File: config.mk
export PLATFORM = asap7
export DESIGN_NAME = vram_arbiter
export DESIGN_NICKNAME = d
export VERILOG_FILES = /design/src/rtl/vram_arbiter.sv
export SDC_FILE = /design/constraint.sdc
export NUM_CORES = 1
export LEC_CHECK = 0
export BUFFER_PORTS_ARGS = -buffer_cell BUFx4_ASAP7_75t_R
export CORE_ASPECT_RATIO = 1.25
export CORE_MARGIN = 3
export CORE_UTILIZATION = 39
export CORNER = BC
export DETAILED_ROUTE_END_ITERATION = 8
export SYNTH_ARGS = -nofsm -noshare
export SYNTH_HDL_FRONTEND = slang
export SYNTH_SLANG_ARGS = --single-unit
File: constraint.sdc
# times in ps, capacitances in fF
create_clock -name pixClk -period 200 [get_ports pixClk]
set_input_delay 40 -clock pixClk [delete_from_list [all_inputs] [get_ports pixClk]]
set_output_delay 40 -clock pixClk [all_outputs]
set_load 5 [all_outputs]
File: src/rtl/vram_arbiter.sv
// Time-slot scheduler for the shared 8-bit VRAM port: slot 0 video read, slots 1..3 drain a CPU write FIFO.
// Optional VRAM_BLANK_SLOT_EN: slot 0 becomes a fourth write slot whenever fetchEn is low.
module vram_arbiter #(
  parameter int FIFO_DEPTH = 4
) (
  input  logic        pixClk,
  input  logic        reset,
  input  logic [3:0]  seq,
  input  logic        fetchEn,
  input  logic [14:0] vidAddr,
  input  logic        vidBank,
  input  logic        wrReq,
  input  logic [14:0] wrAddr,
  input  logic [7:0]  wrData,
  input  logic        wrBank,
  output logic        wrRdy,
  output logic        wrOvf,
  output logic [14:0] vramAddr,
  output logic [7:0]  vramDataOut,
  output logic        vramDataOE,
  output logic        nvramOE,
  output logic        nvramWE,
  output logic        nvramCE0,
  output logic        nvramCE1
);

  localparam int PW = $clog2(FIFO_DEPTH);
  localparam int CW = PW + 1;

  typedef struct packed {
    logic        bank;
    logic [14:0] addr;
    logic [7:0]  data;
  } wr_ent_t;

  typedef enum logic [1:0] {S_IDLE, S_VREAD, S_WRITE} state_t;

  wr_ent_t       r_mem [FIFO_DEPTH];
  logic [PW-1:0] r_wp, r_rp;
  logic [CW-1:0] r_cnt;
  state_t        r_state;
  logic [3:0]    r_seqPrev;
  wr_ent_t       r_wr;

  logic [1:0]  w_ph;
  logic        w_seqOk, w_empty, w_push, w_pop, w_wslot;
  state_t      w_cur, w_act, w_next;
  wr_ent_t     w_wr;
  logic        w_nOE, w_nWE, w_nCE0, w_nCE1, w_dOE;
  logic [14:0] w_addr;
  logic [7:0]  w_dout;

  assign w_ph    = seq[1:0];
  assign w_seqOk = (seq == r_seqPrev + 4'd1);
  assign w_empty = (r_cnt == '0);
  assign wrRdy   = (r_cnt != CW'(FIFO_DEPTH));
  assign w_push  = wrReq && wrRdy;

`ifdef VRAM_BLANK_SLOT_EN
  assign w_wslot = (seq[3:2] != 2'd0) || !fetchEn;
`else
  assign w_wslot = (seq[3:2] != 2'd0);
`endif

  // State register
  always_ff @(negedge pixClk) begin
    if (reset) begin
      r_state   <= S_IDLE;
      r_seqPrev <= 4'd0;
    end else begin
      r_state   <= w_next;
      r_seqPrev <= seq;
    end
  end

  // Next state. A resync (non-sequential seq) drops a busy slot; a new one may only begin on a boundary.
  always_comb begin
    w_cur = (r_state != S_IDLE && !w_seqOk) ? S_IDLE : r_state;
    w_act = w_cur;
    if (w_cur == S_IDLE && w_ph == 2'd0) begin
      if (seq == 4'd0 && fetchEn)   w_act = S_VREAD;
      else if (w_wslot && !w_empty) w_act = S_WRITE;
    end
    w_next = (w_ph == 2'd3) ? S_IDLE : w_act;
  end

  assign w_pop = (w_act == S_WRITE) && (w_cur == S_IDLE);
  assign w_wr  = w_pop ? r_mem[r_rp] : r_wr;

  // Output decode for the phase being entered this edge
  always_comb begin
    w_nOE  = 1'b1;
    w_nWE  = 1'b1;
    w_nCE0 = 1'b1;
    w_nCE1 = 1'b1;
    w_dOE  = 1'b0;
    w_addr = vramAddr;
    w_dout = vramDataOut;
    case (w_act)
      S_VREAD: begin
        w_addr = vidAddr;
        if (!w_ph[1]) begin
          w_nOE = 1'b0;
          if (vidBank) w_nCE1 = 1'b0;
          else         w_nCE0 = 1'b0;
        end
      end
      S_WRITE: begin
        w_addr = w_wr.addr;
        w_dout = w_wr.data;
        w_dOE  = 1'b1;
        if (w_ph != 2'd3) begin
          if (w_wr.bank) w_nCE1 = 1'b0;
          else           w_nCE0 = 1'b0;
        end
        if (w_ph == 2'd1 || w_ph == 2'd2) w_nWE = 1'b0;
      end
      default: ;
    endcase
  end

  always_ff @(negedge pixClk) begin
    if (reset) begin
      nvramOE     <= 1'b1;
      nvramWE     <= 1'b1;
      nvramCE0    <= 1'b1;
      nvramCE1    <= 1'b1;
      vramDataOE  <= 1'b0;
      vramAddr    <= '0;
      vramDataOut <= '0;
      r_wr        <= '0;
    end else begin
      nvramOE     <= w_nOE;
      nvramWE     <= w_nWE;
      nvramCE0    <= w_nCE0;
      nvramCE1    <= w_nCE1;
      vramDataOE  <= w_dOE;
      vramAddr    <= w_addr;
      vramDataOut <= w_dout;
      if (w_pop) r_wr <= r_mem[r_rp];
    end
  end

  always_ff @(negedge pixClk) begin
    if (w_push) r_mem[r_wp] <= '{bank: wrBank, addr: wrAddr, data: wrData};
  end

  // A request while full is lost even if a pop frees space on the same edge
  always_ff @(negedge pixClk) begin
    if (reset) begin
      r_wp  <= '0;
      r_rp  <= '0;
      r_cnt <= '0;
      wrOvf <= 1'b0;
    end else begin
      if (w_push) r_wp <= r_wp + 1'b1;
      if (w_pop)  r_rp <= r_rp + 1'b1;
      case ({w_push, w_pop})
        2'b10:   r_cnt <= r_cnt + 1'b1;
        2'b01:   r_cnt <= r_cnt - 1'b1;
        default: ;
      endcase
      if (wrReq && !wrRdy) wrOvf <= 1'b1;
    end
  end

endmodule
Word level (Yosys, flattened, before mapping)
Memory sizes are Yosys's and may differ from the RTL's. A register that Yosys moved wholly into a read port is not among the register bits.
Cells that the tools add are included.

storage, ports and cells
  flip-flop bits (word level) = 66
  RAM bits = 96
  input port bits = 48
  output and inout bits = 30
  logic and storage cells = 80
  memories kept = 1

memory list
  memory  words  width  rd ports  clocked after Yosys merged registers in  write ports  RTL line  source
  r_mem   4      24     1         1                                        1            38        wr_ent_t r_mem [FIFO_DEPTH];

cells by class
  add/sub/neg operators = 5
  equal/unequal tests = 10
  mux-type cells = 24
  bitwise operators = 2
  reduce and logical (&&, ||, !) cells = 22

operator list
  kind                                              number
  case mux 15 bit (2 select lines)                  1
  2-to-1 mux 24 bit                                 1
  2-to-1 mux 1 bit                                  13
  2-to-1 mux 2 bit                                  6
  == test 2 bit, second input constant              4
  nonzero test 2 bit                                4
  logical AND 1 bit                                 7
  == test 2 x 1 -> 1 bit, second input constant     3
  case mux 3 bit (2 select lines)                   1
  OR reduction 2 bit                                3
  adder 2 x 1 -> 2 bit, second input constant       2
  adder 4 x 1 -> 4 bit, second input constant       1
  == test 4 bit                                     1
  zero test 2 bit                                   2
  zero test 4 bit                                   1
  case mux 1 bit (2 select lines)                   2
  adder 3 x 1 -> 3 bit, second input constant       1
  zero test 1 bit                                   3
  zero test 3 bit                                   1
  inequality test 3 bit, second input constant      1
  subtractor 3 x 1 -> 3 bit, second input constant  1
  inequality test 2 bit, second input constant      1
  NOT 1 bit                                         2
  logical OR 1 bit                                  1

Longest topological paths before layout
Gate-level depths: netlist (run 1).

  word-level depth = 14
  mapped depth = 9
  gate-level depth less buffers = 6

==> results.md, run 1 <==
- Post-DRT Antenna Nets: 0
- Max Cap Viol: 0
- DRC: 0
- CTS Buf Count: 17
- Vias/cell: around 6.7
- WP data required: around 160 ps
- DR WL/cell: between 2 and 2.5 um
- Yosys reg bits: 164
- Synthesis warning total: 1
- Root buf cell: BUFx4
- Fin nets: 1057
- Antenna diodes: 0
- Worst Hold Class: reg2reg
- GRT Max-Usage Layer: M2
- Failing checks: negative setup slack
- Die W: approximately 21 um
- TritonCTS clock tree: done
- Initial DRC count: about 130
- Setup skew after layout: about 6.4 ps
- Grt M2 use: 0.128
- DP Worst Slack: -129 ps
- Slew margin rel.: 0.771
- Total GRT Usage: 0.0571
- M4 wire len: between 150 and 200 um
- Slew Limit Fails: 0
- Htree depth: 4
- Share of cells above drive strength 1: 0.425
- Ports: around 80
- Clock sinks: ~160
- Critical Path Source Type: flop
- Global routing usage on M4: 0.0187
- Core area: 283 um^2
- Final Setup Violations: between 150 and 200
- Slew of the pin with the lowest slew margin: approximately 73 ps
- Post-Syn Nets: 886
- First-pass DRT Iterations: 4
- Die area: approximately 530 um^2
- First-pass GRT wire length: 3870 um
- Area Overhead vs Synth: 32.9%
- Mapped cell area: between 100 and 150 um^2
- Placed cells: between 1000 and 1500
- Clock-pin transition on the worst setup and hold timing paths: ~12 ps
- DR WL M3: about 1200 um
- Worst setup EP type: primary output
- Post-Layout Cell Count: about 1200
- Pin count of the biggest net entering global routing: 25
- Initial core utilization: 0.399
- CP Class: reg2out
- Pwr/cell area: ~37000 mW/mm^2
- Post-synthesis sequential area ratio: 0.424
- Yosys cell types: 37
- Placed wire-length estimate: about 1700 um
- Syn Area/Cell: approximately 0.13 um^2
- Status: finished, violations left
- Vias in the first global route: between 7000 and 8000
- Routed WL: 2550 um
- Crit Path Max Fanout: 2
- RSZ-0062 raised after global routing: true
- Grt ovf: 0
- M3 global-route usage: 0.111
- Leak: around 100 nW
- DIE HEIGHT: roughly 25 um
- Total power: roughly 5.5 mW
- DRT M2 WL: 1050 um
- Rows: 69
- GP Congestion: approximately 0.54
- Max VDD drop: approximately 0.01 V
- Final WS setup: -94.1 ps
- Critical Path AT: between 200 and 300 ps
- Deepest clock path buffer count: 2
- CTS hold repair buffers: 0
- Worst-skew pair later-pin latency: 66 ps
- Vias: slightly below 8000
- Syn Inst Count: around 840
- Hold Vio Cnt, Final: 0
- PortBufs: 77
[registers in the layout (all words and copies together) (netlist names), named ones only]
name	flops
r_wr	24
vramDataOut	8
nvramWE	1
r_wp	2
vramDataOE	1
r_cnt	3
nvramCE1	1
nvramCE0	1
r_mem	96
vramAddr	15
r_seqPrev	4
r_state	2
r_rp	2
nvramOE	1
wrOvf	1
[report_power, final]
part           leakage [nW]  switching [mW]  internal [mW]
registers              25.7           0.375           1.96
logic                  74.0           0.812           1.13
clock network          5.24           0.480          0.744
total                   105            1.67           3.84
[per-stage QoR]
step	hold slack (ps)	utilization	setup TNS (ps)	area [um^2]
finish	43.1	0.530	-6373	150
global route	44.1	0.530	-6478	150
CTS	43.5	0.520	-5765	147
detailed placement	43.3	0.465	-15592	131
global placement	43.1	0.465	-15583	131
floorplan	42.0	-	-10306	117
[layout by cell type, fill, tap and decap left out, drive strengths merged, types with 4 or more instances in the layout]
cell type,Yosys,routed
OR3,6,6
AOI221,15,15
INV,103,107
AO22,4,4
OA31,5,5
AND2,17,20
BUF,65,240
NAND2,47,47
AOI211,40,40
AND3,21,21
NOR2,117,117
OR2,5,7
DFFLQN,164,164
AO32,10,10
OA211,50,50
XNOR2,6,6
AO221,11,11
OA21,9,9
NOR3,4,4
AO21,122,122
OAI21,5,5
[final timing paths]
kind	start	to	slack, ps	cells after the start
worst min-delay path	r_wr[12]	r_wr[12]	43	1
worst max register to register	r_cnt[1]	vramDataOut[4]	-48	9
worst max-delay path	r_cnt[1]	wrRdy	-94	3
worst min register to register	r_wr[12]	r_wr[12]	43	1
[metal layers]
metal  part of all wire  vias up
M7                    0        -
M2                 0.41     4223
M6                    0        0
M3                 0.47      300
M5                0.038        0
M1                    -     3193
M4                0.078       55
[critical path, cell delays in order (launching register included)]
cell and delay (ps):
DFFLQNx2 46, AND2x4 18, NAND2x2 9, BUFx6f 15
[area by class of cell]
class | instances | area [um^2]
Clock buffer | 28 | 5.35
Clock inverter | 4 | 0.321
Fill cell | 1408 | 133
Inverter | 103 | 4.67
Multi-Input combinational cell | 511 | 60.5
Sequential cell | 164 | 47.9
Tap cell | 138 | 4.02
Timing Repair Buffer | 212 | 27.0
[timing repair]
item / CTS / global route
cloned: 21 / 5
setup buffers: 13 / 4
pin swaps: 53 / 24
resized for setup: 166 / 34
setup endpoints to repair: 187 / 175
[kinds of logic after synthesis]
group                  share of synthesized area
AO/OA/AOI/OAI                              0.295
XOR/XNOR                                  0.0102
buffers and inverters                     0.0905
flip-flops                                 0.424
AND/OR/NAND/NOR                            0.180
[synthesized netlist by cell type, drive strengths merged]
master / count / area share
AND2: 17 / 0.014
AND3: 21 / 0.016
AND4: 2 / 0.0018
AO21: 122 / 0.095
AO211: 1 / 0.0021
AO22: 4 / 0.0052
AO221: 11 / 0.014
AO32: 10 / 0.010
AOI21: 2 / 0.0021
AOI211: 40 / 0.062
AOI221: 15 / 0.027
BUF: 65 / 0.050
DFFLQN: 164 / 0.42
INV: 103 / 0.040
NAND2: 47 / 0.037
NAND3: 1 / 0.0014
NOR2: 117 / 0.091
NOR3: 4 / 0.0057
OA21: 9 / 0.0082
OA211: 50 / 0.052
OA22: 2 / 0.0026
OA31: 5 / 0.0097
OAI21: 5 / 0.0052
OR2: 5 / 0.0047
OR3: 6 / 0.0047
OR4: 2 / 0.0019
OR5: 1 / 0.0010
XNOR2: 6 / 0.0088
XOR2: 1 / 0.0014
Note: power is estimated with default switching activity, not from simulation.
==> run 2, diff against run 1 <==
--- a/config.mk
+++ b/config.mk
@@ -6,10 +6,11 @@
 export NUM_CORES = 1
 export LEC_CHECK = 0
 export BUFFER_PORTS_ARGS = -buffer_cell BUFx4_ASAP7_75t_R
-export CORE_ASPECT_RATIO = 1.25
+export CORE_ASPECT_RATIO = 0.5
 export CORE_MARGIN = 3
 export CORE_UTILIZATION = 39
 export CORNER = BC
+export CTS_BUF_LIST = BUFx2_ASAP7_75t_R
 export DETAILED_ROUTE_END_ITERATION = 8
 export SYNTH_ARGS = -nofsm -noshare
 export SYNTH_HDL_FRONTEND = slang
==> run 2 against run 1 <==
  * The run still ends with negative setup slack unresolved
  * Final area down 3.5%
  * Via count up 2.1%
  * Core utilization down 1.1 points
  * Final cell count down 3.4%
  * Worst setup slack worse by 5.8 ps
  * Largest power group unchanged
==> results.md, run 2 (same netlist as run 1, synthesis figures left out) <==
- Largest regs: r_mem: 96 flops, r_wr: 24 flops, vramAddr: 15 flops
- DRT M2 WL: around 1100 um
- Share of cells above drive strength 1: 0.407
- Total power: a little under 5 mW
- R2R Setup Slk: -70 ps
- Initial DRC count: 166
- Post-DRT Antenna Nets: 0
- Biggest register: r_mem
- Post-Layout Cell Count: about 1100
- Ports: 78
- Slew of the pin with the lowest slew margin: just under 80 ps
- Slew Limit Fails: 0
- M4 wire len: ~160 um
- Placed cells: 1039
- Pwr/cell area: between 30000 and 40000 mW/mm^2
- TritonCTS clock tree: done
- Slew margin rel.: 0.755
- DP Worst Slack: -131 ps
- Worst Hold Class: reg2reg
- CP Class: reg2out
- Global routing usage on M4: 0.0162
- Vias/cell: around 7.1
- Deepest clock path buffer count: 2
- Pin count of the biggest net entering global routing: just over 40
- Die area: around 540 um^2
- Grt M2 use: 0.135
- Leak: roughly 100 nW
- Total GRT Usage: 0.0567
- PortBufs: 77
- Status: finished, violations left
- Vias in the first global route: roughly 7200
- Crit path from: r_cnt[1]
- Core area: between 200 and 300 um^2
- Die W: approximately 30 um
- DRC: 0
- GP Congestion: ~0.55
- Max VDD drop: ~0.013 V
- Most frequent cells in the layout: DFFLQNx1 (162), AO21x1 (119), INVx1 (100), BUFx3 (91), BUFx6f (70)
- Hold Crit Depth: 1
- Worst R2R Path Depth: 11
- DR WL/cell: approximately 2.3 um
- Worst flop-to-flop path startpoint: r_cnt[1]
- Htree depth: 4
- Hold path endpoint: r_wr[19]
- Hold Vio Cnt, Final: 0
- First-pass GRT wire length: 3880 um
- Critical Path AT: about 260 ps
- Grt ovf: 0
- Placed wire-length estimate: between 1500 and 2000 um
- M3 global-route usage: 0.104
- Clock sinks: between 150 and 200
- Root buf cell: BUFx2
- Area Overhead vs Synth: 28.2%
- DR WL M3: 1140 um
- Hold path start: r_wr[19]
- Fin nets: between 1000 and 1500
- Leading cell type in the layout, fill and taps excluded: DFFLQNx1
- WP data required: 160 ps
- Final WS setup: -99.9 ps
- Rows: 43
- Vias: roughly 7900
- GRT Max-Usage Layer: M2
- Final Setup Violations: 161
- Fin util: 0.519
- CTS Buf Count: 17
- Failing checks: negative setup slack
- Max reg flops: 96
- FF-to-FF End: vramDataOut[2]
- Worst-skew pair later-pin latency: around 65 ps
- Initial core utilization: 0.405
- DIE HEIGHT: around 18 um
- Setup skew after layout: between 6 and 7 ps
- Crit Path Max Fanout: 2
- RSZ-0062 raised after global routing: true
- Antenna diodes: 0
- Max Cap Viol: 0
- First-pass DRT Iterations: 5
- Worst setup EP type: primary output
- Routed WL: around 2600 um
- Clock-pin transition on the worst setup and hold timing paths: ~30 ps
- CTS hold repair buffers: 0
- Critical Path Source Type: flop
## run 2: worst max-delay path, cell delays in order, from the launching register on
cell      delay, ps
DFFLQNx2         51
AND2x4           18
NAND2x2           9
BUFx6f           15
## run 2: power breakdown
part / switching, mW / internal [mW]
registers: 0.354 / 1.95
logic: 0.836 / 1.13
clock network: 0.497 / 0.175
total: 1.69 / 3.26
## run 2: through the flow
| step | area (um^2) | hold slack (ps) | setup TNS [ps] |
|---|---|---|---|
| finish | 144 | 43.1 | -6609 |
| global route | 144 | 44.1 | -7323 |
| CTS | 142 | 43.0 | -6144 |
| detailed placement | 130 | 43.2 | -15355 |
| global placement | 130 | 43.1 | -15301 |
| floorplan | 117 | 42.0 | -10306 |
## run 2: worst max path at each step
stage	to	slack (ps)
finish	wrRdy	-100
floorplan	r_cnt[0]	-111
CTS	wrRdy	-103
global route	wrRdy	-109
detailed placement	vramAddr[3]	-131
global placement	r_rp[0]	-129
## run 2: layer usage
metal,vias to the layer above,part of all wire
M7,-,0
M6,0,0
M5,0,0.052
M4,97,0.060
M3,314,0.44
M2,4306,0.44
M1,3219,-
## run 2: layout make-up
class	count	area [um^2]
fill	1334	134
multi-input combinational	512	59.2
sequential	164	47.9
timing repair buffer	223	26.8
inverter	103	4.65
tap	86	2.51
clock inverter	14	2.10
clock buffer	18	1.31
## run 2: repair_timing
| action | CTS | global route |
|---|---|---|
| gates cloned | 15 | 1 |
| setup buffers | 26 | 9 |
| resized for setup | 130 | 28 |
| pin swaps | 23 | 6 |
| endpoints found under the setup margin | 188 | 140 |
==> run 3, diff against run 2 <==
--- a/config.mk
+++ b/config.mk
@@ -5,13 +5,13 @@
 export SDC_FILE = /design/constraint.sdc
 export NUM_CORES = 1
 export LEC_CHECK = 0
-export BUFFER_PORTS_ARGS = -buffer_cell BUFx4_ASAP7_75t_R
 export CORE_ASPECT_RATIO = 0.5
 export CORE_MARGIN = 3
 export CORE_UTILIZATION = 39
 export CORNER = BC
 export CTS_BUF_LIST = BUFx2_ASAP7_75t_R
 export DETAILED_ROUTE_END_ITERATION = 8
+export DONT_BUFFER_PORTS = 1
 export SYNTH_ARGS = -nofsm -noshare
 export SYNTH_HDL_FRONTEND = slang
 export SYNTH_SLANG_ARGS = --single-unit
==> run 3 against run 2 <==
  * The flow still finishes with violations (negative setup slack)
  * Final area shrank 4.1%
  * Sequential cell count unchanged
  * Clock skew down 0.10 ps
  * First-iteration DRC count grew 9.0%
  * Sequential share of layout area increased by 1.4 points
  * Core utilization down 2.2 points
  * Combinational power fell by 2%
  * Via count shrank 0.62%
  * Total power decreased by 0.47%
  * Routed wire length increased by 4.2%
  * Hold slack worse by 0.56 ps
  * Critical endpoint unchanged
==> results.md, run 3 (same netlist as run 1, synthesis figures left out) <==
- First-pass GRT wire length: approximately 3800 um
- DP Area: roughly 120 um^2
- Biggest register: r_mem
- Pin count of the biggest net entering global routing: between 40 and 50
- Clock-pin transition on the worst setup and hold timing paths: between 20 and 30 ps
- Share of cells above drive strength 1: 0.426
- Die area: 541 um^2
- Crit path from: r_cnt[1]
- Ports: 78
- Largest regs: r_mem: 96 flops, r_wr: 24 flops, vramAddr: 15 flops
- Routed WL: 2680 um
- RSZ-0062 raised after global routing: true
- Sw power: around 1.7 mW
- Clock sinks: 164
- Clock share of power: 0.132
- Slowest CP cell: DFFLQNx2
- Final WS setup: -85.8 ps
- CP Class: reg2out
- Hold Crit Depth: 1
- Antenna diodes: 0
- Fin nets: between 1000 and 1500
- Area Overhead vs Synth: 22.9%
- PortBufs: 0
- Htree depth: 4
- Slew of the pin with the lowest slew margin: approximately 65 ps
- Max reg flops: 96
- Crit path cell chain: AND2x4 > NAND2x2
- Biggest cell delay along the critical path: between 50 and 60 ps
- Final Setup Violations: roughly 170
- Hold path start: r_wr[8]
- Leak: around 94 nW
- Slew margin rel.: 0.797
- Die W: between 30 and 40 um
- Rows: 43
- Pwr/cell area: around 36000 mW/mm^2
- CTS Buf Count: 17
- Fill cells: 1313
- Max VDD drop: between 0.01 and 0.015 V
- Status: finished, violations left
- FF-to-FF End: vramDataOut[2]
- Vias in the first global route: ~6800
- Comb pwr share: 0.392
- Slew Limit Fails: 0
- Post-DRT Antenna Nets: 0
- Worst Hold Class: reg2reg
- Critical Path AT: between 200 and 250 ps
- Max Cap Viol: 0
- Grt ovf: 0
- Vias/cell: between 7 and 8
- Reg power frac: 0.476
- Placed wire-length estimate: about 1800 um
- Initial core utilization: 0.405
- GP Congestion: 0.539
- DIE HEIGHT: approximately 18 um
- Vias: around 7900
- Worst-skew pair later-pin latency: roughly 63 ps
- WP data required: ~160 ps
- Core area: 278 um^2
- P_int: about 3.2 mW
- Setup skew after layout: a little over 6 ps
- Most frequent cells in the layout: DFFLQNx1 (162), AO21x1 (120), BUFx3 (82), NOR2x2 (76), INVx1 (71)
- Worst setup EP type: primary output
- Hold path endpoint: r_wr[8]
- R2R Setup Slk: -39 ps
- Total GRT Usage: 0.0559
- Sw frac: 0.344
- Failing checks: negative setup slack
- DRC: 0
- Crit Path Max Fanout: 2
- Root buf cell: BUFx2
- Cell area after layout: between 100 and 150 um^2
- Hold Vio Cnt, Final: 0
- First-pass DRT Iterations: 6
- Critical Path Source Type: flop
- CTS hold repair buffers: 0
- Worst flop-to-flop path startpoint: r_cnt[1]
- DR WL/cell: roughly 2.5 um
- Deepest clock path buffer count: 2
- Fin util: 0.497
- TritonCTS clock tree: done
- Worst R2R Path Depth: 9
- Initial DRC count: between 150 and 200
- Leading cell type in the layout, fill and taps excluded: DFFLQNx1
[run 3: through the flow]
| step | setup WS (ps) | power, mW | setup TNS [ps] | hold WS (ps) | std cells |
|---|---|---|---|---|---|
| 2_1_floorplan | -111 | 3.75 | -10306 | 42.0 | 838 |
| 3_3_place_gp | -110 | 3.95 | -11670 | 43.1 | 953 |
| 3_5_place_dp | -113 | 3.96 | -11712 | 42.9 | 953 |
| 4_1_cts | -89.8 | 4.71 | -4504 | 43.2 | 1022 |
| 5_1_grt | -94.7 | 5.07 | -5747 | 44.7 | 1053 |
| 6_report | -85.8 | 4.92 | -5221 | 42.5 | 1053 |
[run 3: layout make-up]
cell class              instances  area (um^2)  area share
flip-flops and latches        164         47.9       0.346
well taps                      86         2.51      0.0181
multi-input cells             515         61.6       0.445
repair buffers                153         18.7       0.135
inverters                     103         5.07      0.0367
clock inverters                12         1.22     0.00885
clock buffers                  20         1.46      0.0105
[run 3: critical path, delay by kind of cell, from the launching register on]
kind / cells / cell delay, ps
DFF: 1 / 50
and+or+nand+nor: 2 / 32
[run 3: worst max path at each step]
stage | endpoint | slack (ps) | cells past startpoint
2_1_floorplan | r_cnt[0] | -111 | 9
3_3_place_gp | vramAddr[0] | -110 | 7
3_5_place_dp | vramDataOut[5] | -113 | 9
4_1_cts | wrRdy | -90 | 2
5_1_grt | wrRdy | -95 | 2
6_report | wrRdy | -86 | 2
[run 3: what timing repair did]
item / 4_1_cts / 5_1_grt
cloned: 10 / 13
setup buffers: 28 / 21
pin swaps: 26 / 19
resized for setup: 72 / 99
setup endpoints to repair: 171 / 164
endpoints found under the hold margin: 0 / 0
[run 3: power groups by stage]
stage / clock, mW / combinational, mW / sequential [mW]
4_1_cts: 0.657 / 1.77 / 2.28
2_1_floorplan: 0 / 1.45 / 2.30
5_1_grt: 0.694 / 2.01 / 2.37
3_3_place_gp: 0 / 1.63 / 2.32
6_report: 0.650 / 1.93 / 2.34
3_5_place_dp: 0 / 1.64 / 2.32
[run 3: routing by layer]
metal	global-route usage	vias to the layer above	wire length, um
M1	-	3090	-
M2	0.134	4316	1120
M3	0.0959	374	1140
M4	0.0166	107	207
M5	0.0287	0	206
M6	0	0	0
M7	0	-	0
